### config.mk
export PLATFORM = asap7
export DESIGN_NAME = link_pattern_lane
export DESIGN_NICKNAME = d
export VERILOG_FILES = /design/src/rtl/link_pattern_pkg.sv /design/src/rtl/link_pattern_lane.sv
export SDC_FILE = /design/constraint.sdc
export NUM_CORES = 1
export LEC_CHECK = 0
export ABC_CLOCK_PERIOD_IN_PS = 670
export BUFFER_PORTS_ARGS = -buffer_cell BUFx2_ASAP7_75t_R
export CAP_MARGIN = 40
export CORE_ASPECT_RATIO = 1.2
export CORE_MARGIN = 1.2
export CORE_UTILIZATION = 64
export CORNER = BC
export CTS_CLUSTER_DIAMETER = 40
export DETAILED_ROUTE_END_ITERATION = 7
export GPL_ROUTABILITY_DRIVEN = 0
export PLACE_DENSITY = 0.95
export SYNTH_ARGS = -nofsm -noshare
export SYNTH_HDL_FRONTEND = slang
export SYNTH_SLANG_ARGS = --single-unit
### constraint.sdc
# times in ps, capacitances in fF
create_clock -name clk -period 670 [get_ports clk]
set_input_delay 134 -clock clk [delete_from_list [all_inputs] [get_ports clk]]
set_output_delay 134 -clock clk [all_outputs]
set_load 2 [all_outputs]
### src/rtl/link_pattern_pkg.sv
`default_nettype none
// ============================================================================
// Module      : link_pattern_pkg
// Description : Pattern modes, PRBS taps, seeds and successor function shared
//               by the link pattern generator and checker.
// Revision    : 1.0 - initial release
// ============================================================================
package link_pattern_pkg;

   typedef enum logic [1:0] {
      MODE_COUNTER = 2'd0,
      MODE_PRBS    = 2'd1,
      MODE_FIXED   = 2'd2,
      MODE_WALK1   = 2'd3
   } mode_e;

   typedef enum logic [1:0] {
      ST_SEEK   = 2'd0,
      ST_ACQ    = 2'd1,
      ST_LOCKED = 2'd2
   } lane_state_e;

   // Tap masks: bit (t-1) set for each polynomial tap t
   localparam logic [31:0] c_prbs_taps_8  = 32'h0000_00B8;
   localparam logic [31:0] c_prbs_taps_16 = 32'h0000_D008;
   localparam logic [31:0] c_prbs_taps_32 = 32'h8020_0003;

   localparam logic [31:0] c_seed_counter = 32'h0000_0000;
   localparam logic [31:0] c_seed_prbs    = 32'h0000_0001;
   localparam logic [31:0] c_seed_walk1   = 32'h0000_0001;

   function automatic logic [31:0] width_mask(input int unsigned dw);
      logic [31:0] m;
      if (dw >= 32) m = 32'hFFFF_FFFF;
      else          m = (32'd1 << dw) - 32'd1;
      return m;
   endfunction

   function automatic logic [31:0] prbs_taps(input int unsigned dw);
      logic [31:0] t;
      case (dw)
         8:       t = c_prbs_taps_8;
         32:      t = c_prbs_taps_32;
         default: t = c_prbs_taps_16;
      endcase
      return t;
   endfunction

   function automatic logic [31:0] pattern_seed(input mode_e mode, input int unsigned dw,
                                                input logic [31:0] fixed_word);
      logic [31:0] s;
      case (mode)
         MODE_COUNTER: s = c_seed_counter;
         MODE_PRBS:    s = c_seed_prbs;
         MODE_FIXED:   s = fixed_word;
         default:      s = c_seed_walk1;
      endcase
      return s & width_mask(dw);
   endfunction

   function automatic logic [31:0] pattern_next(input mode_e mode, input logic [31:0] w,
                                                input int unsigned dw,
                                                input logic [31:0] fixed_word);
      logic [31:0] m;
      logic [31:0] v;
      logic [31:0] r;
      m = width_mask(dw);
      v = w & m;
      case (mode)
         MODE_COUNTER: r = v + 32'd1;
         MODE_PRBS:    r = (v == 32'd0) ? 32'd1 : ((v << 1) | {31'd0, ^(v & prbs_taps(dw))});
         MODE_FIXED:   r = fixed_word;
         default:      r = (v == 32'd0) ? 32'd1 : ((v << 1) | (v >> (dw - 1)));
      endcase
      return r & m;
   endfunction

endpackage
`default_nettype wire

### src/rtl/link_pattern_lane.sv
`default_nettype none
// ============================================================================
// Module      : link_pattern_lane
// Description : One lane: pattern generator plus self-aligning checker with
//               lock tracking and a saturating error counter.
//               Optional: LINK_PATTERN_ERR_INJECT_EN adds one-shot bit-0 error
//               injection on the transmit word.
// Revision    : 1.0 - initial release
// ============================================================================
module link_pattern_lane
   import link_pattern_pkg::*;
#(
   parameter int          DATA_W     = 16,
   parameter int          CNT_W      = 16,
   parameter int          LOCK_N     = 8,
   parameter int          LOSS_N     = 4,
   parameter logic [31:0] FIXED_WORD = 32'h0000_BC50
) (
   input  logic              clk,
   input  logic              rst,
   input  mode_e             cur_mode,
   input  mode_e             new_mode,
   input  logic              reseed,
   input  logic              enable,
   input  logic              clr_cnt,
   input  logic              tx_ready,
`ifdef LINK_PATTERN_ERR_INJECT_EN
   input  logic              inject,
`endif
   output logic [DATA_W-1:0] tx_data,
   output logic              tx_valid,
   input  logic [DATA_W-1:0] rx_data,
   input  logic              rx_valid,
   output logic              lane_locked,
   output logic [CNT_W-1:0]  err_cnt,
   output logic              err_pulse
);

   localparam int c_good_w = $clog2(LOCK_N + 1);
   localparam int c_bad_w  = $clog2(LOSS_N + 1);

   logic [DATA_W-1:0]   r_word;
   logic                r_tx_valid;
   logic [DATA_W-1:0]   r_prev;
   lane_state_e         r_state;
   logic [c_good_w-1:0] r_good;
   logic [c_bad_w-1:0]  r_bad;
   logic                r_locked;
   logic [CNT_W-1:0]    r_err_cnt;
   logic                r_err_pulse;

   logic [DATA_W-1:0]   w_expected;
   logic                w_act;
   logic                w_match;
   logic                w_err;

   always_ff @(posedge clk) begin
      if (rst) begin
         r_word     <= DATA_W'(pattern_seed(MODE_COUNTER, DATA_W, FIXED_WORD));
         r_tx_valid <= 1'b0;
      end else begin
         r_tx_valid <= enable;
         if (reseed)
            r_word <= DATA_W'(pattern_seed(new_mode, DATA_W, FIXED_WORD));
         else if (r_tx_valid && tx_ready)
            r_word <= DATA_W'(pattern_next(cur_mode, 32'(r_word), DATA_W, FIXED_WORD));
      end
   end

`ifdef LINK_PATTERN_ERR_INJECT_EN
   logic r_inj_d;
   logic r_inj_pend;

   // A rising edge arms a flip of bit 0 on the next word that is accepted
   always_ff @(posedge clk) begin
      if (rst) begin
         r_inj_d    <= 1'b0;
         r_inj_pend <= 1'b0;
      end else begin
         r_inj_d <= inject;
         if (inject && !r_inj_d)
            r_inj_pend <= 1'b1;
         else if (r_tx_valid && tx_ready)
            r_inj_pend <= 1'b0;
      end
   end

   assign tx_data = r_word ^ {{(DATA_W-1){1'b0}}, r_inj_pend};
`else
   assign tx_data = r_word;
`endif
   assign tx_valid = r_tx_valid;

   assign w_expected = DATA_W'(pattern_next(cur_mode, 32'(r_prev), DATA_W, FIXED_WORD));
   assign w_act      = enable && rx_valid;
   assign w_match    = (rx_data == w_expected);
   assign w_err      = w_act && !reseed && (r_state == ST_LOCKED) && !w_match;

   always_ff @(posedge clk) begin
      if (rst) begin
         r_prev      <= '0;
         r_state     <= ST_SEEK;
         r_good      <= '0;
         r_bad       <= '0;
         r_locked    <= 1'b0;
         r_err_pulse <= 1'b0;
      end else begin
         r_err_pulse <= w_err;
         if (reseed) begin
            r_state  <= ST_SEEK;
            r_good   <= '0;
            r_bad    <= '0;
            r_locked <= 1'b0;
         end else if (w_act) begin
            // prev follows every word so one bad word costs at most two errors
            r_prev <= rx_data;
            case (r_state)
               ST_SEEK: begin
                  r_good  <= '0;
                  r_state <= ST_ACQ;
               end
               ST_ACQ: begin
                  if (!w_match) begin
                     r_good <= '0;
                  end else if (r_good == c_good_w'(LOCK_N - 1)) begin
                     r_state  <= ST_LOCKED;
                     r_locked <= 1'b1;
                     r_bad    <= '0;
                  end else begin
                     r_good <= r_good + 1'b1;
                  end
               end
               ST_LOCKED: begin
                  if (w_match) begin
                     r_bad <= '0;
                  end else if (r_bad == c_bad_w'(LOSS_N - 1)) begin
                     r_state  <= ST_ACQ;
                     r_locked <= 1'b0;
                     r_good   <= '0;
                     r_bad    <= '0;
                  end else begin
                     r_bad <= r_bad + 1'b1;
                  end
               end
               default: r_state <= ST_SEEK;
            endcase
         end
      end
   end

   // Clear wins, but an error in the same cycle still counts once
   always_ff @(posedge clk) begin
      if (rst)
         r_err_cnt <= '0;
      else if (clr_cnt)
         r_err_cnt <= w_err ? CNT_W'(1) : '0;
      else if (w_err && (r_err_cnt != {CNT_W{1'b1}}))
         r_err_cnt <= r_err_cnt + 1'b1;
   end

   assign lane_locked = r_locked;
   assign err_cnt     = r_err_cnt;
   assign err_pulse   = r_err_pulse;

endmodule
`default_nettype wire

---- Word level (Yosys, flattened, before mapping) ----
Cells that the tools add are included.
storage, ports and cells
  register bits ........................... 60
  input bits .............................. 27
  output and inout bits ................... 35
  logic and storage cells ................. 90
operators by class
  add/sub/neg operators ................... 5
  equality and inequality tests ........... 14
  mux-type cells .......................... 32
  bitwise operators ....................... 5
  reduce and logical (&&, ||, !) cells .... 25
operator list
  cell                                                              number
  16-bit 2-to-1 mux                                                 8
  16-bit case mux with 3 select lines                               2
  32-bit zero test                                                  2
  16-bit by 1-bit bitwise OR with 16-bit output                     4
  32-bit XOR reduction                                              2
  16-bit by 1-bit adder with 16-bit output (second input constant)  3
  16-bit case mux with 2 select lines                               1
  16-bit == test                                                    1
  4-bit 2-to-1 mux                                                  4
  16-bit inequality test (second input constant)                    1
  3-bit 2-to-1 mux                                                  4
  4-bit case mux with 3 select lines                                1
  5-bit AND reduction                                               2
  2-bit 2-to-1 mux                                                  4
  2-bit == test (second input constant)                             3
  1-bit logical AND                                                 6
  2-bit zero test                                                   3
  2-bit inequality test (second input constant)                     3
  2-bit case mux with 3 select lines                                1
  3-bit case mux with 2 select lines                                1
  6-bit AND reduction                                               1
  2-bit nonzero test                                                3
  1-bit 2-to-1 mux                                                  5
  4-bit by 1-bit adder with 4-bit output (second input constant)    1
  other kinds (13)                                                  15

---- Longest topological paths before layout ----
Gate-level depths: netlist of the first run.
  word-level depth ........................ 10
  gate-level depth with buffers ........... 13
  mapped depth without buffers ............ 9

---- Worst setup path after synthesis of the first run ----
OpenSTA, ideal clock, no wires.
  path type ............................... input to register
  start point ............................. input cur_mode[1]
  end point ............................... register r_err_cnt[0], in the netlist err_cnt[0]
  setup time .............................. 15.1 ps
  data arrival time ....................... 412.6 ps
  required time ........................... 654.9 ps
  path slack .............................. 242.3 ps
  cell stages on the path ................. 12
  buffers on the path ..................... 4
  cell sequence ........................... BUFx2 OR2x2 BUFx2 BUFx2 OR5x1 OA211x2 XOR2x2 OR4x2 OA211x2 BUFx4f NOR3x1 OA21x2
on the way
  cells in the longest elaborated chain, start to end .. 7
  elaborated cells on any way between the ends .. 11
  those cells by class .................... 3 x eq/ne; 3 x mux; 5 x reduce/logical
ends and longest elaborated chain
  item                                                            line                                                text
  start, declared                                                 link_pattern_lane.sv:21                             input mode_e cur_mode,
  2-bit == test, or another cell as far along                     link_pattern_pkg.sv:69                              case (mode)
  16-bit case mux with 3 select lines (*)                         link_pattern_pkg.sv:69
  16-bit == test (*)                                              link_pattern_lane.sv:96                             assign w_match = (rx_data == w_expected);
  1-bit zero test (*)                                             -
  1-bit logical AND (*)                                           link_pattern_lane.sv:97                             assign w_err = w_act && !reseed && (r_state == ST_LOCKED) && !w_match;
  1-bit 2-to-1 mux / 1-bit logical AND (equally long branches)    link_pattern_lane.sv:156, link_pattern_lane.sv:157
  16-bit 2-to-1 mux / 2-bit nonzero test (equally long branches)  -
  end signal, assigned                                            link_pattern_lane.sv:156                            r_err_cnt <= w_err ? CNT_W'(1) : '0;
  end signal, assigned                                            link_pattern_lane.sv:158                            r_err_cnt <= r_err_cnt + 1'b1;
  end, declared                                                   link_pattern_lane.sv:49                             logic [CNT_W-1:0] r_err_cnt;
Mark *: on every way between the ends. The rest lies on a longest branch, timed or not.
A chain may end at the register's enable or synchronous reset.

---- Final worst setup path of the first run ----
  start point ............................. input cur_mode[0]
  end point ............................... register r_err_cnt[0], in the netlist err_cnt[0]
The elaborated chain is that of the path after synthesis.

==> summary.md, run 1 <==
| Metric | Value |
|---|---|
| Status | `complete, no violations` |
| Routed wire per std cell | `roughly 2.1 um` |
| Yosys warnings | `1` |
| Register area | `~17 um^2` |
| First-pass GRT wire length | `2170 um` |
| Largest vdd supply drop | `2.25 mV` |
| Final critical-path required period | `481 ps` |
| Die Span X | `approximately 11 um` |
| CTS sink cnt | `60` |
| Final setup fails | `0` |
| # fillers | `between 400 and 500` |
| DRT Pass-1 Iters | `4` |
| Post-CTS Setup Inserts | `0` |
| # rows | `39` |
| Post-CTS sizing | `0` |
| Die area | `roughly 150 um^2` |
| TNS Setup | `0 ps` |
| Max Slew Vio Count | `0` |
| Clock skew | `~3.9 ps` |
| DRC errors left | `0` |
| Ratio of cells with drive above 1 in the final layout | `34.4%` |
| Mean area per synthesized cell | `0.119 um^2` |
| Largest net degree at the start of global routing | `33` |
| Leakage | `~43 nW` |
| Post-Synthesis Cells | `about 530` |
| Vias per inst | `7.84` |
| Critical Path RT | `between 700 and 800 ps` |
| Root Buffer | `BUFx2` |
| Synth area leader | `DFFHQNx1` |
| Power Dens Cells | `around 4900 mW/mm^2` |
| Final Hold Slack | `~42 ps` |
| DRT iter0 DRCs | `between 150 and 200` |
| Most Crowded Layer GR | `M3` |
| Starting Density | `66.7%` |
| Worst setup margin | `roughly 190 ps` |
| Type of the most critical hold path | `flip-flop to flip-flop` |
| Antenna cells | `0` |
| M3 Wirelength | `a little over 700 um` |
| # IOs | `62` |
| Wire length on M4 | `~150 um` |
| DP Wirelength | `962 um` |
| Sequential-to-total area share from yosys stat | `about 28%` |
| Yosys top cell area share | `between 20% and 30%` |
| M2 usage | `between 20% and 30%` |
| Max-slew headroom | `65.5%` |
| Post-Syn Nets | `about 560` |
| Routed wire length | `roughly 1300 um` |
| Final #Nets | `595` |
| Finished Layout Cells | `roughly 650` |
| Period utilisation layout | `between 70% and 80%` |
| RSZ-0062 raised after global routing | `no` |
| Multi-input gate area in the final layout | `39.4 um^2` |
| Dpl ws | `roughly 140 ps` |
| Max cap viols | `0` |
| Grt M3 use | `23.2%` |
| DP Cell Count | `635` |
| Ranking of synthesized cells by area | `DFFHQNx1 (28%), INVx1 (5.1%), OR3x1 (5.1%), OA211x2 (5.0%), AO21x1 (4.7%)` |
| Total global routing overflow | `0` |
| TritonCTS buffer count | `9` |
| Core region area | `between 90 and 100 um^2` |
| Gr usage total | `10.6%` |
| GR Util M4 | `2.29%` |
| Fmax | `2080 MHz` |
| H-tree depth | `3` |
| Hold Vio Cnt, Final | `0` |
| WL M2 | `438 um` |
| Post-route ant nets | `0` |
| CTS Hold Bufs | `0` |
| Register bit total from synthesis | `60` |
| Worst slew pin tran | `110 ps` |
| Worst skew pair latency | `approximately 47 ps` |
| Critical setup path kind | `input pin to flip-flop` |
| Netlist cell types | `36` |
| Detailed-route via count | `between 5,000 and 6,000` |
| Chip Height | `between 10 and 15 um` |
| Setup crit start kind | `input pin` |
| CTS max path bufs | `2` |
| Area growth syn-to-layout | `9.35%` |
| Worst EP arrival | `~530 ps` |
| Nature of the critical path endpoint | `flip-flop` |
| CP max FO | `32` |
| Cell Area, Synth | `~63 um^2` |
| Buffers on Ports | `between 60 and 70` |
| CTS tree | `built` |
| Clk slew on worst S/H paths | `between 20 and 30 ps` |
| PnR Total Power | `342 uW` |
| Vias in the first global route | `between 4,000 and 5,000` |
[cells in the final DEF (no fill, tap or decap), types with 19 or more instances in the layout]
cell type,Yosys,layout
AND3x1,29,29
NAND2x1,26,26
OA21x2,19,19
BUFx2,34,70
NOR2x1,24,24
DFFHQNx1,60,60
OA211x2,27,27
OR3x1,37,37
AO21x1,34,34
INVx1,74,74
AND2x2,20,20
[power by group]
group          switching [mW]  internal [mW]
Sequential            0.00727          0.138
Clock                  0.0561         0.0830
Combinational          0.0277         0.0289
Total                  0.0911          0.250
[final cells by class]
cell class                      instances  share of cell area [%]
Timing Repair Buffer                   62                    6.55
Tap cell                               78                    3.29
Sequential cell                        60                    25.3
Inverter                               74                    4.68
Multi-Input combinational cell        361                    56.9
Clock buffer                           14                    3.05
Clock inverter                          2                   0.253
[kinds of logic after synthesis]
| family | after synthesis | share of synthesized area (%) |
|---|---|---|
| flip-flops | 60 | 27.6 |
| AND/OR/NAND/NOR | 193 | 28.8 |
| buffers and inverters | 113 | 10.1 |
| XOR/XNOR | 25 | 6.33 |
| AO/OA/AOI/OAI | 143 | 27.1 |
[stage by stage]
step | instance area [um^2] | util, %
after global routing | 69.2 | 72.9
after floorplan | 63.3 | -
final | 69.2 | 72.9
after detailed placement | 66.9 | 70.5
after global placement | 66.9 | 70.5
after CTS | 69.2 | 72.9
[state kept, by name, summed over array words and instances (netlist names)]
register     flops
r_prev          16
tx_data         16
err_pulse        1
err_cnt         16
r_bad            3
r_good           4
lane_locked      1
r_state          2
tx_valid         1
[worst max-delay path, cell delays in order]
cell,delay (ps)
BUFx2,42
NOR2x1,36
BUFx3,34
OA211x2,37
AOI211x1,13
XOR2x2,21
OR4x1,26
OR4x1,49
OA211x2,63
AO32x1,39
OA21x2,17
[synth_stat cells, drive strengths merged]
| cell type | number |
|---|---|
| INV | 74 |
| DFFHQN | 60 |
| BUF | 39 |
| OR3 | 39 |
| AO21 | 34 |
| AND3 | 29 |
| OA211 | 27 |
| NAND2 | 26 |
| NOR2 | 24 |
| AND2 | 20 |
| OA21 | 19 |
| AO221 | 18 |
| XNOR2 | 15 |
| OR2 | 13 |
| AOI21 | 11 |
| OR4 | 11 |
| OR5 | 10 |
| XOR2 | 10 |
| AND5 | 9 |
| AND4 | 6 |
| NOR3 | 6 |
| OAI22 | 6 |
| AO32 | 5 |
| OA22 | 5 |
| OA31 | 5 |
| OAI21 | 5 |
| AO22 | 3 |
| AOI211 | 2 |
| AO31 | 1 |
| AOI221 | 1 |
| AOI22 | 1 |
[layer usage]
layer,share of wire (%),up-vias
M1,-,1966
M2,33,2682
M3,53,417
M4,11,40
M5,3.2,0
M6,0,0
M7,0,-
[worst paths after layout]
kind	from	endpoint	slack, ps	depth (start not counted)
min	r_bad[2]$_SDFFE_PP0P_	r_bad[2]$_SDFFE_PP0P_	42	2
max reg2reg	r_prev[0]$_SDFFE_PP0P_	err_cnt[0]$_SDFFE_PP0P_	258	9
min reg2reg	r_bad[2]$_SDFFE_PP0P_	r_bad[2]$_SDFFE_PP0P_	42	2
max	cur_mode[0]	err_cnt[0]$_SDFFE_PP0P_	189	11
Power figures use the tool's default switching activity.
==> run 2, diff against run 1 <==
ABC_AREA = 1   (was not set)
ABC_CLOCK_PERIOD_IN_PS = 500   (was 670)
CORE_UTILIZATION = 60   (was 64)
PLACE_DENSITY = 0.91   (was 0.95)
clock period = 500 ps   (was 670 ps; I/O delays follow)
==> run 2 against run 1 <==
- cell area grew 20%
- die area grew 20%
- first-iteration DRC count is 39% lower
- critical path depth grew 5
- global-route usage is 0.36 points lower
- final cell count rose by 24%
- clock power is 78% higher
- synthesized area is 18% higher
- combinational power is 110% higher
==> summary.md, run 2 <==
| Metric | Value |
|---|---|
| Final setup fails | `0 (unchanged)` |
| Worst Hold End | `r_bad[2]$_SDFFE_PP0P_ (unchanged)` |
| Min-Delay Path Depth | `1 (was 2)` |
| Final critical-path required period | `between 300 and 400 ps` |
| Register bit total from synthesis | `60 (unchanged)` |
| CP Cell Sequence | `BUFx2 > NOR2x1 > BUFx3 > OAI21x1 > NOR2x1 > OAI21x1 > INVx2 > NOR3x1 > NAND2x1 > NOR2x1 > NAND2x1 > OAI21x1 > OAI21x1 > BUFx3 > OAI21x1 > NOR2x1 (was BUFx2 > NOR2x1 > BUFx3 > OA211x2 > AOI211x1 > XOR2x2 > OR4x1 > OR4x1 > OA211x2 > AO32x1 > OA21x2)` |
| Synth area leader | `DFFHQNx1 (unchanged)` |
| Max-slew headroom | `61.7% (was 65.5%)` |
| Post-route ant nets | `0 (unchanged)` |
| Nature of the critical path endpoint | `flip-flop (unchanged)` |
| Post-Syn Nets | `690 (was 561)` |
| FF-to-FF Start | `r_prev[3]$_SDFFE_PP0P_ (was r_prev[0]$_SDFFE_PP0P_)` |
| Most used DFF post-synth | `DFFHQNx1 (unchanged)` |
| DRT iter0 DRCs | `101 (was 166)` |
| Post-CTS sizing | `0 (unchanged)` |
| RSZ-0062 raised after global routing | `no (unchanged)` |
| Critical Path RT | `538 ps (was 715 ps)` |
| Ratio of cells with drive above 1 in the final layout | `25.0% (was 34.4%)` |
| Fmax | `between 2000 and 3000 MHz` |
| H-tree depth | `3 (unchanged)` |
| DRC errors left | `0 (unchanged)` |
| Max Slew Vio Count | `0 (unchanged)` |
| Worst skew pair latency | `48 ps (was 47 ps)` |
| Yosys top cell area share | `23.5% (was 27.6%)` |
| DRT Pass-1 Iters | `4 (unchanged)` |
| Beginning of the worst hold path | `r_bad[2]$_SDFFE_PP0P_ (unchanged)` |
| DP Wirelength | `1200 um (was 962 um)` |
| Reg2reg path depth | `16 (was 9)` |
| Clock skew | `3.05 ps (was 3.94 ps)` |
| Reg2reg setup slack | `129 ps (was 258 ps)` |
| Area growth syn-to-layout | `11.8% (was 9.35%)` |
| Worst EP arrival | `426 ps (was 527 ps)` |
| Max cap viols | `0 (unchanged)` |
| Leakage | `51.2 nW (was 42.9 nW)` |
| # rows | `44 (was 39)` |
| CTS max path bufs | `2 (unchanged)` |
| Mean area per synthesized cell | `0.112 um^2 (was 0.119 um^2)` |
| Power Dens Cells | `6810 mW/mm^2 (was 4930 mW/mm^2)` |
| Commonest non-fill, non-tap cells in the layout | `INVx1 (110), NOR2x1 (98), NAND2x1 (79) (was INVx1 (74), BUFx2 (70), DFFHQNx1 (60))` |
| Core region area | `120 um^2 (was 95.0 um^2)` |
| Largest vdd supply drop | `2.66 mV (was 2.25 mV)` |
| Gr usage total | `10.2% (was 10.6%)` |
| Most common cell in the netlist | `INVx1 (unchanged)` |
| Most frequent cells after synthesis | `INVx1 (110), NOR2x1 (98), NAND2x1 (79), OAI21x1 (61), DFFHQNx1 (60) (was INVx1 (74), DFFHQNx1 (60), OR3x1 (37), AO21x1 (34), BUFx2 (34))` |
| Ys async rst share | `0% (unchanged)` |
| CTS tree | `built (unchanged)` |
| First-pass GRT wire length | `2490 um (was 2170 um)` |
| Post-CTS Setup Inserts | `0 (unchanged)` |
| Routed wire per std cell | `1.88 um (was 2.06 um)` |
| Status | `complete, no violations (unchanged)` |
| Starting Density | `62.1% (was 66.7%)` |
| Clk slew on worst S/H paths | `18 ps (was 26 ps)` |
| Final #Nets | `742 (was 595)` |
| Largest net degree at the start of global routing | `24 (was 33)` |
| Die Span X | `12.6 um (was 11.5 um)` |
| Root Buffer | `BUFx4 (was BUFx2)` |
| Chip Height | `14.6 um (was 13.3 um)` |
| Final Hold Slack | `38.0 ps (was 41.7 ps)` |
| Ranking of synthesized cells by area | `DFFHQNx1 (23%), NOR2x1 (12%), OAI21x1 (9.5%), NAND2x1 (9.3%), INVx1 (6.5%) (was DFFHQNx1 (28%), INVx1 (5.1%), OR3x1 (5.1%), OA211x2 (5.0%), AO21x1 (4.7%))` |
| TritonCTS buffer count | `9 (unchanged)` |
| Hold Vio Cnt, Final | `0 (unchanged)` |
| Total global routing overflow | `0 (unchanged)` |
| Netlist cell types | `34 (was 36)` |
| Sequential-to-total area share from yosys stat | `23.5% (was 27.6%)` |
| CTS Hold Bufs | `0 (unchanged)` |
| M3 Wirelength | `852 um (was 705 um)` |
| Worst slew pin tran | `123 ps (was 110 ps)` |
| Cell repeated most along the worst path | `OAI21x1` |
| Antenna cells | `0 (unchanged)` |
| Slowest cell on crit path | `OAI21x1 (was OA211x2)` |
| Critical setup path kind | `input pin to flip-flop (unchanged)` |
| Type of the most critical hold path | `flip-flop to flip-flop (unchanged)` |
| Period utilisation layout | `77.5%` |
| TNS Setup | `0 ps (unchanged)` |
| Wire length on M4 | `124 um (was 153 um)` |
| CTS sink cnt | `60 (unchanged)` |
| Detailed-route via count | `5,646 (was 5,105)` |
| CP peak stage delay | `52 ps (was 63 ps)` |
| Vias in the first global route | `5,473 (was 4,822)` |
| PnR Total Power | `567 uW (was 342 uW)` |
| CP max FO | `17 (was 32)` |
| Yosys warnings | `1 (unchanged)` |
| WL M2 | `500 um (was 438 um)` |
| Buffers on Ports | `61 (unchanged)` |
| Commonest non-fill, non-tap cell in the layout | `INVx1 (unchanged)` |
| Cell Area, Synth | `74.5 um^2 (was 63.3 um^2)` |
| Post-Synthesis Cells | `663 (was 534)` |
| Worst R2R End | `err_cnt[11]$_SDFFE_PP0P_ (was err_cnt[0]$_SDFFE_PP0P_)` |
| # IOs | `62 (unchanged)` |
| Die area | `184 um^2 (was 153 um^2)` |
| Vias per inst | `6.99 (was 7.84)` |
| Routed wire length | `1520 um (was 1340 um)` |
| Setup crit start kind | `input pin (unchanged)` |
run 2: changes by cell type after synthesis, sizes merged, moves of 12 or more:
cell	delta
XOR2	+17
AND3	-17
OAI21	+56
OR2	-12
OR3	-38
INV	+41
AO221	-15
XNOR2	-15
NOR2	+76
BUF	-14
NAND3	+20
AOI21	+26
NAND2	+56
run 2: worst max-delay path: cells and delay by family:
family / cells / cell delay, ps
buffers and inverters: 4 / 101
and+or+nand+nor: 7 / 103
AOI/OAI and AO/OA: 5 / 109
run 2: metal layers:
metal	track usage [%]	vias to the layer above	part of all wire [%]
M7	0	-	0
M6	0	0	0
M5	2.57	0	2.8
M4	2.38	59	8.2
M3	24.0	338	56
M2	19.8	3013	33
M1	-	2236	-
run 2: stage by stage:
step / worst slack (ps) / utilization [%] / std cells / instance area (um^2)
2_1_floorplan: 131 / - / 663 / 74.5
3_3_place_gp: 70.8 / 66.4 / 790 / 79.7
3_5_place_dp: 64.8 / 66.8 / 792 / 80.2
4_1_cts: 118 / 69.4 / 808 / 83.3
5_1_grt: 104 / 69.4 / 808 / 83.3
6_report: 112 / 69.4 / 808 / 83.3
run 2: final cells by class:
type	instances	area, um^2
multi-input combinational	463	49.8
fill	573	36.7
sequential	60	17.5
timing repair buffer	66	5.18
inverter	115	5.12
clock buffer	14	2.90
tap	88	2.57
clock inverter	2	0.219
run 2: kinds of logic (layout without fill, tap and decap cells):
kind of cell,after synthesis,count (layout),share of synthesized area (%)
compound gates,176,176,26.9
xor+xnor,27,27,5.81
buf+inv,140,197,9.67
flops,60,60,23.5
simple gates,260,260,34.1
run 2: report_power, final:
| group | total (mW) | switching, mW | internal, mW |
|---|---|---|---|
| clock network | 0.248 | 0.0826 | 0.166 |
| logic | 0.120 | 0.0705 | 0.0495 |
| registers | 0.199 | 0.0104 | 0.188 |
run 2: how the worst max path moves through the flow:
stage	startpoint	endpoint	slack, ps	cells after the start
floorplan	cur_mode[0]	err_cnt[11]$_SDFFE_PP0P_	131	15
detailed placement	cur_mode[0]	err_cnt[11]$_SDFFE_PP0P_	65	16
CTS	cur_mode[0]	err_cnt[11]$_SDFFE_PP0P_	118	16
global route	cur_mode[0]	err_cnt[10]$_SDFFE_PP0P_	104	16
global placement	cur_mode[0]	err_cnt[11]$_SDFFE_PP0P_	71	16
finish	cur_mode[0]	err_cnt[11]$_SDFFE_PP0P_	112	16
==> run 3, diff against run 2 <==
ABC_CLOCK_PERIOD_IN_PS = 357   (was 500)
clock period = 357 ps   (was 500 ps; I/O delays follow)
==> run 3 against run 2 <==
- register-to-register slack got worse by 110 ps
- cell area down 0.77%
- via count fell by 0.94%
- die area did not move
- global-route usage down 0.35 points
- final cell count rose by 0.62%
- non-clock buffer count increased by 6
- critical path depth increased by 1
- critical endpoint is now r_good[2]$_SDFFE_PP0P_
==> summary.md, run 3 (synthesis results as in run 2) <==
| Metric | Value |
|---|---|
| Status | `complete, no violations (unchanged)` |
| Hold Vio Cnt, Final | `0 (unchanged)` |
| Largest net degree at the start of global routing | `33 (was 24)` |
| Ratio of cells with drive above 1 in the final layout | `25.5% (was 25.0%)` |
| Buffers on Ports | `61 (unchanged)` |
| M3 Wirelength | `808 um (was 852 um)` |
| Routed wire per std cell | `1.83 um (was 1.88 um)` |
| Chip Height | `14.6 um (unchanged)` |
| Power Dens Cells | `8560 mW/mm^2 (was 6810 mW/mm^2)` |
| Post-route ant nets | `0 (unchanged)` |
| Die area | `184 um^2 (unchanged)` |
| Fmax | `2980 MHz` |
| Final #Nets | `748 (was 742)` |
| H-tree depth | `3 (unchanged)` |
| Post-CTS Setup Inserts | `0 (unchanged)` |
| Critical path origin | `r_prev[0]$_SDFFE_PP0P_ (was cur_mode[0])` |
| DRC errors left | `0 (unchanged)` |
| Min-Delay Path Depth | `1 (unchanged)` |
| Max cap viols | `0 (unchanged)` |
| # rows | `44 (unchanged)` |
| Reg2reg path depth | `17 (was 16)` |
| WL M2 | `507 um (was 500 um)` |
| TNS Setup | `0 ps (unchanged)` |
| Worst R2R End | `r_good[2]$_SDFFE_PP0P_ (was err_cnt[11]$_SDFFE_PP0P_)` |
| DP Wirelength | `1190 um (was 1200 um)` |
| Worst EP arrival | `370 ps (was 426 ps)` |
| Max-slew headroom | `63.3% (was 61.7%)` |
| Leakage | `50.5 nW (was 51.2 nW)` |
| Routed wire length | `1490 um (was 1520 um)` |
| Worst slew pin tran | `117 ps (was 123 ps)` |
| DRT Pass-1 Iters | `4 (unchanged)` |
| # IOs | `62 (unchanged)` |
| TritonCTS buffer count | `9 (unchanged)` |
| Final critical-path required period | `approximately 340 ps` |
| Worst setup margin | `22.0 ps (was 112 ps)` |
| Antenna cells | `0 (unchanged)` |
| RSZ-0062 raised after global routing | `no (unchanged)` |
| Setup crit start kind | `flip-flop (was input pin)` |
| First-pass GRT wire length | `2430 um (was 2490 um)` |
| CTS Hold Bufs | `0 (unchanged)` |
| Reg2reg setup slack | `22 ps (was 129 ps)` |
| PnR Total Power | `707 uW (was 567 uW)` |
| Critical setup path kind | `flip-flop to flip-flop (was input pin to flip-flop)` |
| Core region area | `120 um^2 (unchanged)` |
| Vias per inst | `6.88 (was 6.99)` |
| Critical path destination | `r_good[2]$_SDFFE_PP0P_ (was err_cnt[11]$_SDFFE_PP0P_)` |
| CTS sink cnt | `60 (unchanged)` |
| Dpl ws | `19.8 ps (was 64.8 ps)` |
| Starting Density | `62.1% (unchanged)` |
| Detailed-route via count | `5,593 (was 5,646)` |
| Worst skew pair latency | `47 ps (was 48 ps)` |
| CTS tree | `built (unchanged)` |
| CP max FO | `7 (was 17)` |
| Clk slew on worst S/H paths | `16 ps (was 18 ps)` |
| Gr usage total | `9.88% (was 10.2%)` |
| Commonest non-fill, non-tap cells in the layout | `INVx1 (110), NOR2x1 (98), NAND2x1 (79) (unchanged)` |
| Commonest non-fill, non-tap cell in the layout | `INVx1 (unchanged)` |
| Critical Path RT | `392 ps (was 538 ps)` |
| Total global routing overflow | `0 (unchanged)` |
| Vias in the first global route | `5,390 (was 5,473)` |
| Max Slew Vio Count | `0 (unchanged)` |
| Final setup fails | `0 (unchanged)` |
| Root Buffer | `BUFx4 (unchanged)` |
| FF-to-FF Start | `r_prev[0]$_SDFFE_PP0P_ (was r_prev[3]$_SDFFE_PP0P_)` |
| Nature of the critical path endpoint | `flip-flop (unchanged)` |
| Area growth syn-to-layout | `10.9% (was 11.8%)` |
| Largest vdd supply drop | `3.17 mV (was 2.66 mV)` |
| CTS max path bufs | `2 (unchanged)` |
| Period utilisation layout | `93.8%` |
| Clock skew | `3.07 ps (was 3.05 ps)` |
| Post-CTS sizing | `0 (unchanged)` |
| DRT iter0 DRCs | `95 (was 101)` |
| Wire length on M4 | `128 um (was 124 um)` |
| Die Span X | `12.6 um (unchanged)` |
| Type of the most critical hold path | `flip-flop to flip-flop (unchanged)` |
-- run 3: cell count changes in the layout (fill, tap and decap cells not counted), sizes merged --
| cell | before | now |
|---|---|---|
| BUF | 80 | 86 |
| INV | 117 | 116 |
-- run 3: worst max-delay path: stages (launching register included) --
cell and delay [ps]:
DFFHQNx1 57, NOR2x2 27, NAND2x2 26, NOR2x2 24
AOI21x1 16, OAI21x1 11, NAND2x1 16, NOR2x1 11
NOR2x1 13, INVx1 9, NOR2x1 10, NAND2x1 8
NOR2x1 11, NAND2x1 15, BUFx3 23, OAI21x1 21
OAI21x1 12, AOI21x1 9
-- run 3: final cells by class --
class                           count  area, um^2
Clock inverter                      1      0.0729
Timing Repair Buffer               72        5.41
Clock buffer                       14        2.17
Tap cell                           88        2.57
Fill cell                         592        37.3
Sequential cell                    60        17.5
Multi-Input combinational cell    463        49.8
Inverter                          115        5.12
-- run 3: through the flow --
stage	instances	utilization (%)	hold WS (ps)	cell area (um^2)
after floorplan	663	-	35.5	74.5
after global placement	798	67.0	36.5	80.4
after detailed placement	798	67.0	36.7	80.4
after CTS	813	68.9	37.4	82.6
after global routing	813	68.9	36.8	82.6
final	813	68.9	37.9	82.6
-- run 3: power by group --
| part | total, mW | switching (mW) | internal [mW] | leakage [nW] |
|---|---|---|---|---|
| Sequential | 0.279 | 0.0145 | 0.264 | 9.80 |
| Clock | 0.261 | 0.0998 | 0.161 | 1.96 |
| Combinational | 0.167 | 0.0981 | 0.0687 | 38.7 |
| Total | 0.707 | 0.212 | 0.495 | 50.5 |
-- run 3: metal layers --
metal	vias up	global-route usage, %	part of all wire, %
M6	0	0	0
M2	2952	19.7	34
M3	342	22.8	54
M5	0	2.82	3.1
M4	52	1.87	8.6
M1	2247	-	-
M7	-	0	0
-- run 3: how the worst min path moves through the flow --
| stage | from | end | slack, ps |
|---|---|---|---|
| 5_1_grt | enable | tx_valid$_SDFF_PP0_ | 37 |
| 6_report | r_bad[2]$_SDFFE_PP0P_ | r_bad[2]$_SDFFE_PP0P_ | 38 |
| 3_3_place_gp | r_bad[2]$_SDFFE_PP0P_ | r_bad[2]$_SDFFE_PP0P_ | 36 |
| 2_1_floorplan | r_bad[2]$_SDFFE_PP0P_ | r_bad[2]$_SDFFE_PP0P_ | 35 |
| 4_1_cts | r_bad[2]$_SDFFE_PP0P_ | r_bad[2]$_SDFFE_PP0P_ | 37 |
| 3_5_place_dp | r_bad[2]$_SDFFE_PP0P_ | r_bad[2]$_SDFFE_PP0P_ | 37 |
